===== config.mk =====
export PLATFORM = ihp-sg13g2
export DESIGN_NAME = vec_mem_sequencer
export DESIGN_NICKNAME = d
export VERILOG_FILES = /design/src/rtl/vec_pkg.sv /design/src/rtl/vec_mem_sequencer.sv
export SDC_FILE = /design/constraint.sdc
export NUM_CORES = 1
export LEC_CHECK = 0
export BUFFER_PORTS_ARGS = -buffer_cell sg13g2_buf_2
export CAP_MARGIN = 20
export CORE_MARGIN = 22
export CORE_UTILIZATION = 53
export CTS_CLUSTER_DIAMETER = 100
export DETAILED_ROUTE_END_ITERATION = 7
export PLACE_DENSITY_LB_ADDON = 0.2
export SLEW_MARGIN = 15
export SYNTH_ARGS = -nofsm -noshare
export SYNTH_HDL_FRONTEND = slang
export SYNTH_SLANG_ARGS = --single-unit

===== constraint.sdc =====
create_clock -name clk -period 1.8 [get_ports clk]
set_input_delay 0.36 -clock clk [delete_from_list [all_inputs] [get_ports clk]]
set_output_delay 0.36 -clock clk [all_outputs]
set_load 0.01 [all_outputs]

===== src/rtl/vec_pkg.sv =====
// ---------------------------------------------------------------------------
// vec_pkg
// Shared vector-unit definitions: register/memory widths, beat count,
// the vector memory sequencer state encoding and the vector op codes
// used by decode and by the sequencer.
// ---------------------------------------------------------------------------
package vec_pkg;

    localparam int unsigned VLEN   = 128;
    localparam int unsigned XLEN   = 32;
    localparam int unsigned VRA_W  = 3;
    localparam int unsigned NWORDS = VLEN / XLEN;
    localparam int unsigned IDX_W  = (NWORDS > 1) ? $clog2(NWORDS) : 1;

    typedef enum logic [1:0] {
        SEQ_IDLE   = 2'd0,
        SEQ_XFER   = 2'd1,
        SEQ_FINISH = 2'd2
    } seq_state_e;

    typedef enum logic [4:0] {
        VOP_VADD     = 5'b00000,
        VOP_VSUB     = 5'b00001,
        VOP_VMUL     = 5'b00010,
        VOP_VLD      = 5'b00100,
        VOP_VST      = 5'b00101,
        VOP_VMOV_S2V = 5'b01000,
        VOP_VMOV_V2S = 5'b01001
    } vec_op_e;

endpackage


===== src/rtl/vec_mem_sequencer.sv =====
// ---------------------------------------------------------------------------
// vec_mem_sequencer
// Moves one VLEN-bit vector register through the XLEN-bit data-memory port,
// one word per beat (word 0 at the lowest address). Loads assemble the
// vector and write it to the vector RF; stores stream the captured source.
// The scalar front end is stalled for the whole transfer.
//
// Ports
//   clk, reset            clock, synchronous active-high reset
//   req_valid/store/addr  vector memory instruction from execute
//   req_vreg, req_wdata   vector register index / VST source data
//   stall                 freeze pipeline front end
//   mem_req/we/addr/      memory beat request, handshaked by mem_ready;
//   mem_wdata/wstrb       load data returns on mem_rdata with mem_ready
//   vrf_we/waddr/wdata    vector RF write port (loads only)
//   done, err             completion pulse; err marks a misaligned abort
// ---------------------------------------------------------------------------
module vec_mem_sequencer
    import vec_pkg::*;
(
    input  logic             clk,
    input  logic             reset,
    input  logic             req_valid,
    input  logic             req_store,
    input  logic [31:0]      req_addr,
    input  logic [VRA_W-1:0] req_vreg,
    input  logic [VLEN-1:0]  req_wdata,
    output logic             stall,
    output logic             mem_req,
    output logic             mem_we,
    output logic [31:0]      mem_addr,
    output logic [XLEN-1:0]  mem_wdata,
    output logic [3:0]       mem_wstrb,
    input  logic             mem_ready,
    input  logic [XLEN-1:0]  mem_rdata,
    output logic             vrf_we,
    output logic [VRA_W-1:0] vrf_waddr,
    output logic [VLEN-1:0]  vrf_wdata,
    output logic             done,
    output logic             err
);

    localparam logic [IDX_W-1:0] LAST_IDX = IDX_W'(NWORDS - 1);

    seq_state_e                   r_state;
    seq_state_e                   w_next;
    logic [IDX_W-1:0]             r_idx;
    logic                         r_err;
    logic [31:0]                  r_addr;
    logic [VRA_W-1:0]             r_vreg;
    logic                         r_store;
    logic [NWORDS-1:0][XLEN-1:0]  r_wdata;
    logic [NWORDS-1:0][XLEN-1:0]  r_buf;

    logic                         w_accept;
    logic                         w_beat;
    logic                         w_misaligned;
    logic [31:0]                  w_beat_addr;

    assign w_misaligned = (req_addr[1:0] != 2'b00);
    // Byte address of the current beat; wraps modulo 2^32.
    assign w_beat_addr  = r_addr + (32'(r_idx) << 2);
    assign vrf_wdata    = r_buf;

    // Control state, beat index and error flag.
    always_ff @(posedge clk) begin
        if (reset) begin
            r_state <= SEQ_IDLE;
            r_idx   <= '0;
            r_err   <= 1'b0;
        end else begin
            r_state <= w_next;
            if (w_accept) begin
                r_idx <= '0;
                r_err <= w_misaligned;
            end else if (w_beat && (r_idx != LAST_IDX)) begin
                r_idx <= r_idx + IDX_W'(1);
            end
        end
    end

    // Request capture and load assembly buffer; the buffer survives reset.
    always_ff @(posedge clk) begin
        if (w_accept) begin
            r_addr  <= req_addr;
            r_vreg  <= req_vreg;
            r_store <= req_store;
            r_wdata <= req_wdata;
        end
        if (w_beat && !r_store) begin
            r_buf[r_idx] <= mem_rdata;
        end
    end

    // Next state and outputs.
    always_comb begin
        w_next    = r_state;
        w_accept  = 1'b0;
        w_beat    = 1'b0;
        stall     = 1'b0;
        mem_req   = 1'b0;
        mem_we    = 1'b0;
        mem_addr  = '0;
        mem_wdata = '0;
        mem_wstrb = 4'h0;
        vrf_we    = 1'b0;
        vrf_waddr = '0;
        done      = 1'b0;
        err       = 1'b0;
        case (r_state)
            SEQ_IDLE: begin
                if (req_valid) begin
                    stall    = 1'b1;
                    w_accept = 1'b1;
                    // Misaligned requests skip memory entirely.
                    w_next   = w_misaligned ? SEQ_FINISH : SEQ_XFER;
                end
            end
            SEQ_XFER: begin
                stall     = 1'b1;
                mem_req   = 1'b1;
                mem_we    = r_store;
                mem_addr  = w_beat_addr;
                mem_wdata = r_wdata[r_idx];
                mem_wstrb = r_store ? 4'hF : 4'h0;
                if (mem_ready) begin
                    w_beat = 1'b1;
                    if (r_idx == LAST_IDX) begin
                        w_next = SEQ_FINISH;
                    end
                end
            end
            SEQ_FINISH: begin
                done   = 1'b1;
                err    = r_err;
                w_next = SEQ_IDLE;
                if (!r_store && !r_err) begin
                    vrf_we    = 1'b1;
                    vrf_waddr = r_vreg;
                end
            end
            default: begin
                w_next = SEQ_IDLE;
            end
        endcase
    end

endmodule


==> results of run 1 <==
sequential cells by signal, indices dropped and copies added (netlist names):
register,flops
r_state,2
vrf_wdata,128
r_wdata,128
r_vreg,3
r_store,1
r_idx,2
r_err,1
r_addr,32
worst max path at each step:
stage	startpoint	end	slack, ns	cells after the start
floorplan	r_addr[5]	mem_addr[31]	0.22	9
global placement	r_addr[5]	mem_addr[21]	0.16	7
detailed placement	r_addr[6]	mem_addr[25]	0.12	6
CTS	r_addr[5]	mem_addr[31]	-0.07	6
global route	r_addr[8]	mem_addr[21]	-0.16	8
finish	r_addr[5]	mem_addr[18]	-0.04	8
final cells by class:
type                            instances  area share (%)
Clock buffer                           50            6.43
Tie cell                              297            6.69
Timing Repair Buffer                  521            15.4
Multi-Input combinational cell        507            26.0
Inverter                                8           0.152
Clock inverter                          1          0.0169
Sequential cell                       297            45.3
what timing repair did:
item,in CTS,in global routing
gates resized for setup,32,29
pin swaps,14,15
setup endpoints to repair,63,55
setup buffers,15,15
hold buffers,0,0
metrics by stage:
step	util, %	setup slack, ns	std cells	cell area, µm²	TNS, ns
after floorplan	-	0.222	1176	25900	0
after global placement	67.7	0.157	1600	29700	0
after detailed placement	67.7	0.125	1600	29700	0
after CTS	72.8	-0.0712	1666	32000	-0.220
after global routing	73.4	-0.162	1681	32200	-1.42
final	73.4	-0.0448	1681	32200	-0.127
kinds of logic (layout without fill, tap and decap cells):
family | after synthesis | in the layout | synth area share [%]
flops | 297 | 297 | 61.3
simple gates | 138 | 138 | 5.47
other cells | 1 | 297 | 0.0306
mux | 321 | 321 | 27.2
compound gates | 24 | 24 | 0.994
xor+xnor | 24 | 24 | 1.47
buf+inv | 75 | 580 | 3.48
layer usage:
metal	wire length (µm)	share of wire [%]	vias up	GRT usage, %
Metal5	0	0	-	0
Metal4	1020	1.9	0	0.287
Metal3	23900	45	108	16.9
Metal2	28300	53	3849	25.3
Metal1	-	-	4722	-
critical path, stage by stage (launching register included):
cell,delay (ns)
dfrbpq_2,0.18
and4_1,0.18
and4_2,0.23
buf_8,0.10
nand3_1,0.12
buf_2,0.11
xor2_1,0.09
nor2_1,0.06
buf_2,0.10
power by group:
| group | internal (mW) | switching [mW] |
|---|---|---|
| registers | 9.92 | 0.322 |
| clock network | 3.67 | 1.88 |
| logic | 0.948 | 0.645 |
| total | 14.5 | 2.85 |
placed cells by master (no fill, tap or decap), types with 9 or more instances in the layout:
cell / Yosys / routed
buf_2: 22 / 428
tiehi: 1 / 297
mux2_1: 288 / 288
dfrbpq_1: 297 / 280
buf_1: 28 / 62
and2_1: 45 / 44
buf_16: 0 / 41
mux4_1: 32 / 32
buf_8: 14 / 29
nor2_1: 31 / 27
dfrbpq_2: 0 / 17
xor2_1: 15 / 15
nand3_1: 13 / 13
nand2_1: 12 / 12
o21ai_1: 12 / 12
buf_4: 3 / 11
nand4_1: 9 / 9
xnor2_1: 9 / 9
==> results.ini, run 1 <==
[cells_and_area]
syn2layout_area_growth_pct = 35.7
drive_gt1_share_pct = 32.3
fill_cells = 1839
multi_input_area_um2 = 8380
fin_nets = 1879
regArea_um2 = 14600
antennaDiodeCount = 0

[worst_setup_path]
r2r-start = r_state[1]
start_kind = flip-flop
reg2regPathDepth = 6
rrSetupSlack_ns = 0.27
arrival_ns = 1.48
required_ns = 1.44
cp_max_fo = 6
timing.rr.end = vrf_wdata[12]
criticalPathCategory = reg -> out
endpoint_kind = output port

[global_routing]
grt_use_total_pct = 10.4
grt_pass1_vias = 9554
grt_max_degree = 9
antenna_found_initial = 0
grt_first_pass_wirelength_mm = 76.2
gr-total-overflow = 0

[die]
die_x_um = 256
die_y_um = 256
taps = 0
dieArea_um2 = 65300
rows = 55
start_util_pct = 54.0
ioPinCount = 405
design.core.area_um2 = 43900

[yosys]
synth_top_area_share_pct = 61.3
synth_area_um2 = 23700
syn-instance-count = 880
ys_types = 32
yosys-top-cells-count = 297 x dfrbpq_1, 288 x mux2_1, 45 x and2_1
synth.yosys.seq_area_share_pct = 61.3
synth_area_per_cell_um2 = 27.0
yosysTopAreaCell = dfrbpq_1
ys.flop_type = dfrbpq_1
ys_ff_latch = 297
yosys.cell_count.top_type = dfrbpq_1
synth.area.top_cells = dfrbpq_1 61%, mux2_1 22%, mux4_1 5.1%
yosys_warnings = 1

[clock_network]
cts-root-buf = buf_8
cts_tree = built
clkSlewWorstSetupHoldPaths_ns = 0.03
ctsLongestPathBuffers = 3
cts.sinks = 297
clkLatencyLatePin_ns = 0.30
cts_buffers = 47
htreeDepth = 3

[detailed_routing]
drc = 0
drtIter0Drc = 342
routed_wl_mm = 53.2
wire_per_inst_um = 31.7
ant_nets = 0
num_vias = 8679
dr.pass1.iters = 4
routed_via_density = 5.16

[placed_design]
io_buffers = 404
dp_hpwl_mm = 43.4
gp_congestion = 0.598

[hold_path]
min_delay_path_depth = 3
hold_path_class = in -> reg
hold_start = req_addr[28]
whs_endpoint = r_addr[28]

[sta]
setup_viol = 4
finalHoldViolations = 0
min_period_over_period_pct = 102
drv_fanout = 0
worst_pin_slew_ns = 0.388
rsz0062_at_grt = true
finClkSkew_ns = 0.00572
fmax_ghz = 0.542
slew_viol_final = 0
fin_ws_ns = -0.0448
max_slew_margin_pct = 84.5
hold_slack_ns = 0.218
period_needed_ns = 1.84

[status]
status = finished, violations left
violations = negative setup slack

[power]
p_leak_nw = 985
p_per_area_nw_per_um2 = 540
finalPower_mw = 17.4
ir_drop_mv = 10.8

[job]
maxCapViolations = 0

Power figures use the tool's default switching activity.
==> inputs of run 2 (changes only) <==
--- a/config.mk
+++ b/config.mk
@@ -7,12 +7,12 @@
 export LEC_CHECK = 0
 export BUFFER_PORTS_ARGS = -buffer_cell sg13g2_buf_2
 export CAP_MARGIN = 20
-export CORE_MARGIN = 22
+export CORE_MARGIN = 25
 export CORE_UTILIZATION = 53
 export CTS_CLUSTER_DIAMETER = 100
 export DETAILED_ROUTE_END_ITERATION = 7
 export PLACE_DENSITY_LB_ADDON = 0.2
-export SLEW_MARGIN = 15
+export SETUP_SLACK_MARGIN = 0.15
 export SYNTH_ARGS = -nofsm -noshare
 export SYNTH_HDL_FRONTEND = slang
 export SYNTH_SLANG_ARGS = --single-unit
==> run 2 against run 1 <==
Effect of this change: the run still ends with negative setup slack unresolved; via count rose by 2.9%; flip-flop and latch count did not move; count of clock-buffer cells in the layout did not move; largest power group unchanged; non-clock buffer count rose by 18; sequential power barely moved; power barely moved.
==> results.ini, run 2 (same netlist as run 1, synthesis figures left out) <==
[worst_setup_path]
reg2regPathDepth = 7
arrival_ns = 1.53
r2r-start = r_state[1]
endpoint_kind = output port
start_kind = flip-flop
timing.rr.end = vrf_wdata[90]
required_ns = 1.44
criticalPathCategory = reg -> out
cp_max_fo = 7
rrSetupSlack_ns = 0.28

[clock_network]
ctsLongestPathBuffers = 3
cts.sinks = 297
htreeDepth = 3
cts_tree = built
cts.hold.buffers_added = 0
cts-root-buf = buf_8
clkLatencyLatePin_ns = 0.30
clkSlewWorstSetupHoldPaths_ns = 0.03
cts_buffers = 47

[power]
finalPower_mw = 17.4
p_leak_nw = 988
ir_drop_mv = 5.20
p_per_area_nw_per_um2 = 536

[die]
design.core.area_um2 = 43800
die_y_um = 262
die_x_um = 262
rows = 55
taps = 0
dieArea_um2 = 68400
ioPinCount = 405
start_util_pct = 54.2

[cells_and_area]
layout_common_cells = 432 x buf_2, 297 x tiehi, 288 x mux2_1
final_common_cell = buf_2
multi_input_area_um2 = 8380
regArea_um2 = 14600
fill_cells = 1749
syn2layout_area_growth_pct = 36.7
post-route-util_pct = 74.0
fin_nets = 1897
drive_gt1_share_pct = 32.3
antennaDiodeCount = 0

[detailed_routing]
routed_via_density = 5.26
drtIter0Drc = 417
wire_per_inst_um = 32.1
num_vias = 8932
drc = 0
dr.pass1.iters = 4
routed_wl_mm = 54.6
ant_nets = 0

[status]
violations = negative setup slack
status = finished, violations left

[sta]
period_needed_ns = 1.89
hold_slack_ns = 0.218
drv_fanout = 0
finalHoldViolations = 0
rsz0062_at_grt = true
finClkSkew_ns = 0.00645
setup_viol = 13
max_slew_margin_pct = 90.0
fmax_ghz = 0.528
slew_viol_final = 0
setup_tns_ns = -0.328
min_period_over_period_pct = 105
fin_ws_ns = -0.0936
worst_pin_slew_ns = 0.250

[global_routing]
antenna_found_initial = 0
grt_max_degree = 9
grt_pass1_vias = 9647
gr-total-overflow = 0
grt_first_pass_wirelength_mm = 77.2
grt_use_total_pct = 10.1

[hold_path]
hold_start = reset
whs_endpoint = r_state[0]
min_delay_path_depth = 2
hold_path_class = in -> reg

[placed_design]
gp_congestion = 0.606
dp_slack_ns = 0.0241
dp_hpwl_mm = 44.1
io_buffers = 404

[job]
maxCapViolations = 0

==> run 2: worst max-delay path: stages (launching register included) <==
cell	delay, ns
dfrbpq_2	0.18
and4_1	0.18
and4_2	0.23
nand4_1	0.16
buf_4	0.12
or3_1	0.16
a21oi_2	0.09
buf_2	0.10
==> run 2: timing repair <==
| action | in CTS | in global routing |
|---|---|---|
| setup endpoints to repair | 63 | 82 |
| setup buffers | 23 | 18 |
| pin swaps | 30 | 15 |
| resized for setup | 66 | 29 |
==> run 2: worst max-delay path by stage <==
stage,startpoint,to,slack (ns),cells past startpoint
after floorplan,r_addr[5],mem_addr[31],0.22,9
after global routing,r_addr[8],mem_addr[25],-0.21,7
after CTS,r_addr[8],mem_addr[25],-0.07,7
after detailed placement,r_addr[6],mem_addr[25],0.02,6
after global placement,r_addr[6],mem_addr[25],0.10,6
final,r_addr[8],mem_addr[25],-0.09,7
==> run 2: routing by layer <==
metal   wire length, µm  up-vias  track usage, %  share of wire (%)
Metal5                6        -               0              0.011
Metal4             1240        2           0.371                2.3
Metal3            24500      138            16.4                 45
Metal2            28900     4036            24.6                 53
Metal1                -     4756               -                  -
==> run 2: layout make-up <==
| type | count | share of cell area (%) |
|---|---|---|
| clock inverter | 1 | 0.0168 |
| sequential | 297 | 44.9 |
| multi-input combinational | 507 | 25.8 |
| inverter | 8 | 0.157 |
| timing repair buffer | 539 | 16.0 |
| clock buffer | 50 | 6.39 |
| tie | 297 | 6.65 |
==> run 2: per-stage QoR <==
stage               area [µm²]  cells
global route             32400   1699
floorplan                25900   1176
finish                   32400   1699
global placement         29500   1606
detailed placement       29500   1607
CTS                      32000   1681
==> run 2: power breakdown <==
group          switching (mW)  internal [mW]
Clock                    1.90           3.67
Combinational           0.660          0.925
Sequential              0.310           9.92
==> inputs of run 3 (changes only) <==
--- a/config.mk
+++ b/config.mk
@@ -8,11 +8,12 @@
 export BUFFER_PORTS_ARGS = -buffer_cell sg13g2_buf_2
 export CAP_MARGIN = 20
 export CORE_MARGIN = 25
-export CORE_UTILIZATION = 53
+export CORE_UTILIZATION = 48
 export CTS_CLUSTER_DIAMETER = 100
 export DETAILED_ROUTE_END_ITERATION = 7
 export PLACE_DENSITY_LB_ADDON = 0.2
 export SETUP_SLACK_MARGIN = 0.15
+export SLEW_MARGIN = 30
 export SYNTH_ARGS = -nofsm -noshare
 export SYNTH_HDL_FRONTEND = slang
 export SYNTH_SLANG_ARGS = --single-unit
==> constraint.sdc (replaced) <==
create_clock -name clk -period 1.7 [get_ports clk]
set_input_delay 0.085 -clock clk [delete_from_list [all_inputs] [get_ports clk]]
set_output_delay 0.085 -clock clk [all_outputs]
set_load 0.01 [all_outputs]
==> run 3 against run 2 <==
Effect of this change: the run now ends clean; non-clock buffer count up 176; power up 7.7%; critical path depth down 1; register-to-register slack worse by 0.03 ns; die area up 8.4%; final cell count up 10%; core utilization down 1.5 points; combinational power up 21%; clock skew about the same; flip-flop and latch count unchanged; worst hold slack better by 0.096 ns; worst setup slack better by 0.20 ns.
==> results.ini, run 3 (same netlist as run 1, synthesis figures left out) <==
[status]
status = finished clean

[global_routing]
gr-total-overflow = 0
grt_max_degree = 9
antenna_found_initial = 0
grt_use_total_pct = 10.2
grt_pass1_vias = 10523
grt_first_pass_wirelength_mm = 85.0

[worst_setup_path]
crit_chain = and4_2, and4_2, and4_1, nand3_1, mux2_1, buf_2
arrival_ns = 1.51
reg2regPathDepth = 7
required_ns = 1.62
start_kind = flip-flop
endpoint_kind = output port
cpMostUsedCell = and4_2
critical-path-top-delay-family = simple AND/OR/NAND/NOR gates
worst-path-buf-inv = 1
timing.rr.end = vrf_wdata[13]
cp_max_fo = 7
criticalPathCategory = reg -> out
slowest_stage = and4_2
rrSetupSlack_ns = 0.25
cpPeakStageDelay_ns = 0.23
r2r-start = r_state[1]

[power]
ir_drop_mv = 13.8
p_per_area_nw_per_um2 = 531
p_leak_nw = 1180

[sta]
fin_ws_ns = 0.109
drv_fanout = 0
setup_tns_ns = 0
slew_viol_final = 0
worst_pin_slew_ns = 0.271
finalHoldViolations = 0
setup_viol = 0
finClkSkew_ns = 0.00629
rsz0062_at_grt = true
hold_slack_ns = 0.313
min_period_over_period_pct = 93.6
max_slew_margin_pct = 89.2
fmax_ghz = 0.628
period_needed_ns = 1.59

[hold_path]
whs_endpoint = vrf_wdata[2]
min_delay_path_depth = 1
hold_path_class = reg -> reg
hold_start = vrf_wdata[2]

[cells_and_area]
layout_common_cells = 429 x buf_2, 297 x tiehi, 288 x mux2_1
final_cells = 1875
fill_cells = 1901
drive_gt1_share_pct = 28.5
syn2layout_area_growth_pct = 48.5
fin_nets = 2073
antennaDiodeCount = 0
final_common_cell = buf_2
post-route-util_pct = 72.5

[clock_network]
cts_buffers = 47
cts-root-buf = buf_8
ctsLongestPathBuffers = 3
clkSlewWorstSetupHoldPaths_ns = 0.03
clkLatencyLatePin_ns = 0.30
cts_tree = built
cts.sinks = 297
htreeDepth = 3

[detailed_routing]
routed_via_density = 5.20
ant_nets = 0
drc = 0
wire_per_inst_um = 31.6
metal3_wirelength_mm = 26.2
routed_wl_mm = 59.3
wl_metal4_mm = 1.14
drtIter0Drc = 547
num_vias = 9751
metal2_length_mm = 32.0
dr.pass1.iters = 4

[placed_design]
placed_cells = 1597
io_buffers = 404
gp_congestion = 0.611
dp_hpwl_mm = 44.2
dp_slack_ns = 0.172

[die]
die_y_um = 272
taps = 0
start_util_pct = 48.8
ioPinCount = 405
die_x_um = 272
dieArea_um2 = 74200
rows = 58
design.core.area_um2 = 48600

[job]
maxCapViolations = 0

-- run 3: layout make-up --
| type | count | area (µm²) | area share, % |
|---|---|---|---|
| clock inverters | 1 | 5.44 | 0.0154 |
| repair buffers | 715 | 8010 | 22.7 |
| flip-flops and latches | 297 | 14600 | 41.4 |
| clock buffers | 50 | 2070 | 5.88 |
| inverters | 8 | 50.8 | 0.144 |
| multi-input cells | 507 | 8380 | 23.8 |
| tie cells | 297 | 2160 | 6.11 |
-- run 3: worst reg2reg max path, stage by stage, from the launching register on --
cell,delay (ns)
dfrbpq_1,0.21
nand2b_2,0.14
inv_4,0.04
nand3b_1,0.20
nor3_2,0.13
buf_8,0.12
buf_1,0.24
mux2_1,0.23
-- run 3: timing repair --
action,CTS,global route
setup endpoints to repair,61,81
resized for setup,32,32
pin swaps,16,17
setup buffers,16,12
hold buffers,198,1
endpoints found under the hold margin,293,4
-- run 3: metal layers --
layer	up-vias	global-route usage [%]	part of all wire, %
Metal3	132	16.1	44
Metal2	4508	25.4	54
Metal5	-	0	0
Metal1	5111	-	-
Metal4	0	0.222	1.9
-- run 3: worst max-delay path by stage --
stage,start,end,slack [ns],cells past startpoint
3_5_place_dp,r_state[1],vrf_wdata[76],0.17,6
6_report,r_addr[7],mem_addr[31],0.11,6
5_1_grt,r_addr[7],mem_addr[31],0.009,6
4_1_cts,r_addr[5],mem_addr[25],0.12,7
2_1_floorplan,r_addr[5],mem_addr[31],0.40,9
3_3_place_gp,r_state[1],mem_wdata[17],0.25,8
-- run 3: metrics by stage --
stage,power [mW],area (µm²)
after floorplan,11.8,25900
after global placement,12.4,29500
after detailed placement,12.5,29500
after CTS,18.7,35000
after global routing,19.2,35300
final,18.7,35300
-- run 3: report_power, final --
part | switching [mW] | total, mW | internal (mW)
Combinational | 0.720 | 1.93 | 1.21
Sequential | 0.350 | 10.9 | 10.5
Clock | 2.05 | 5.93 | 3.88
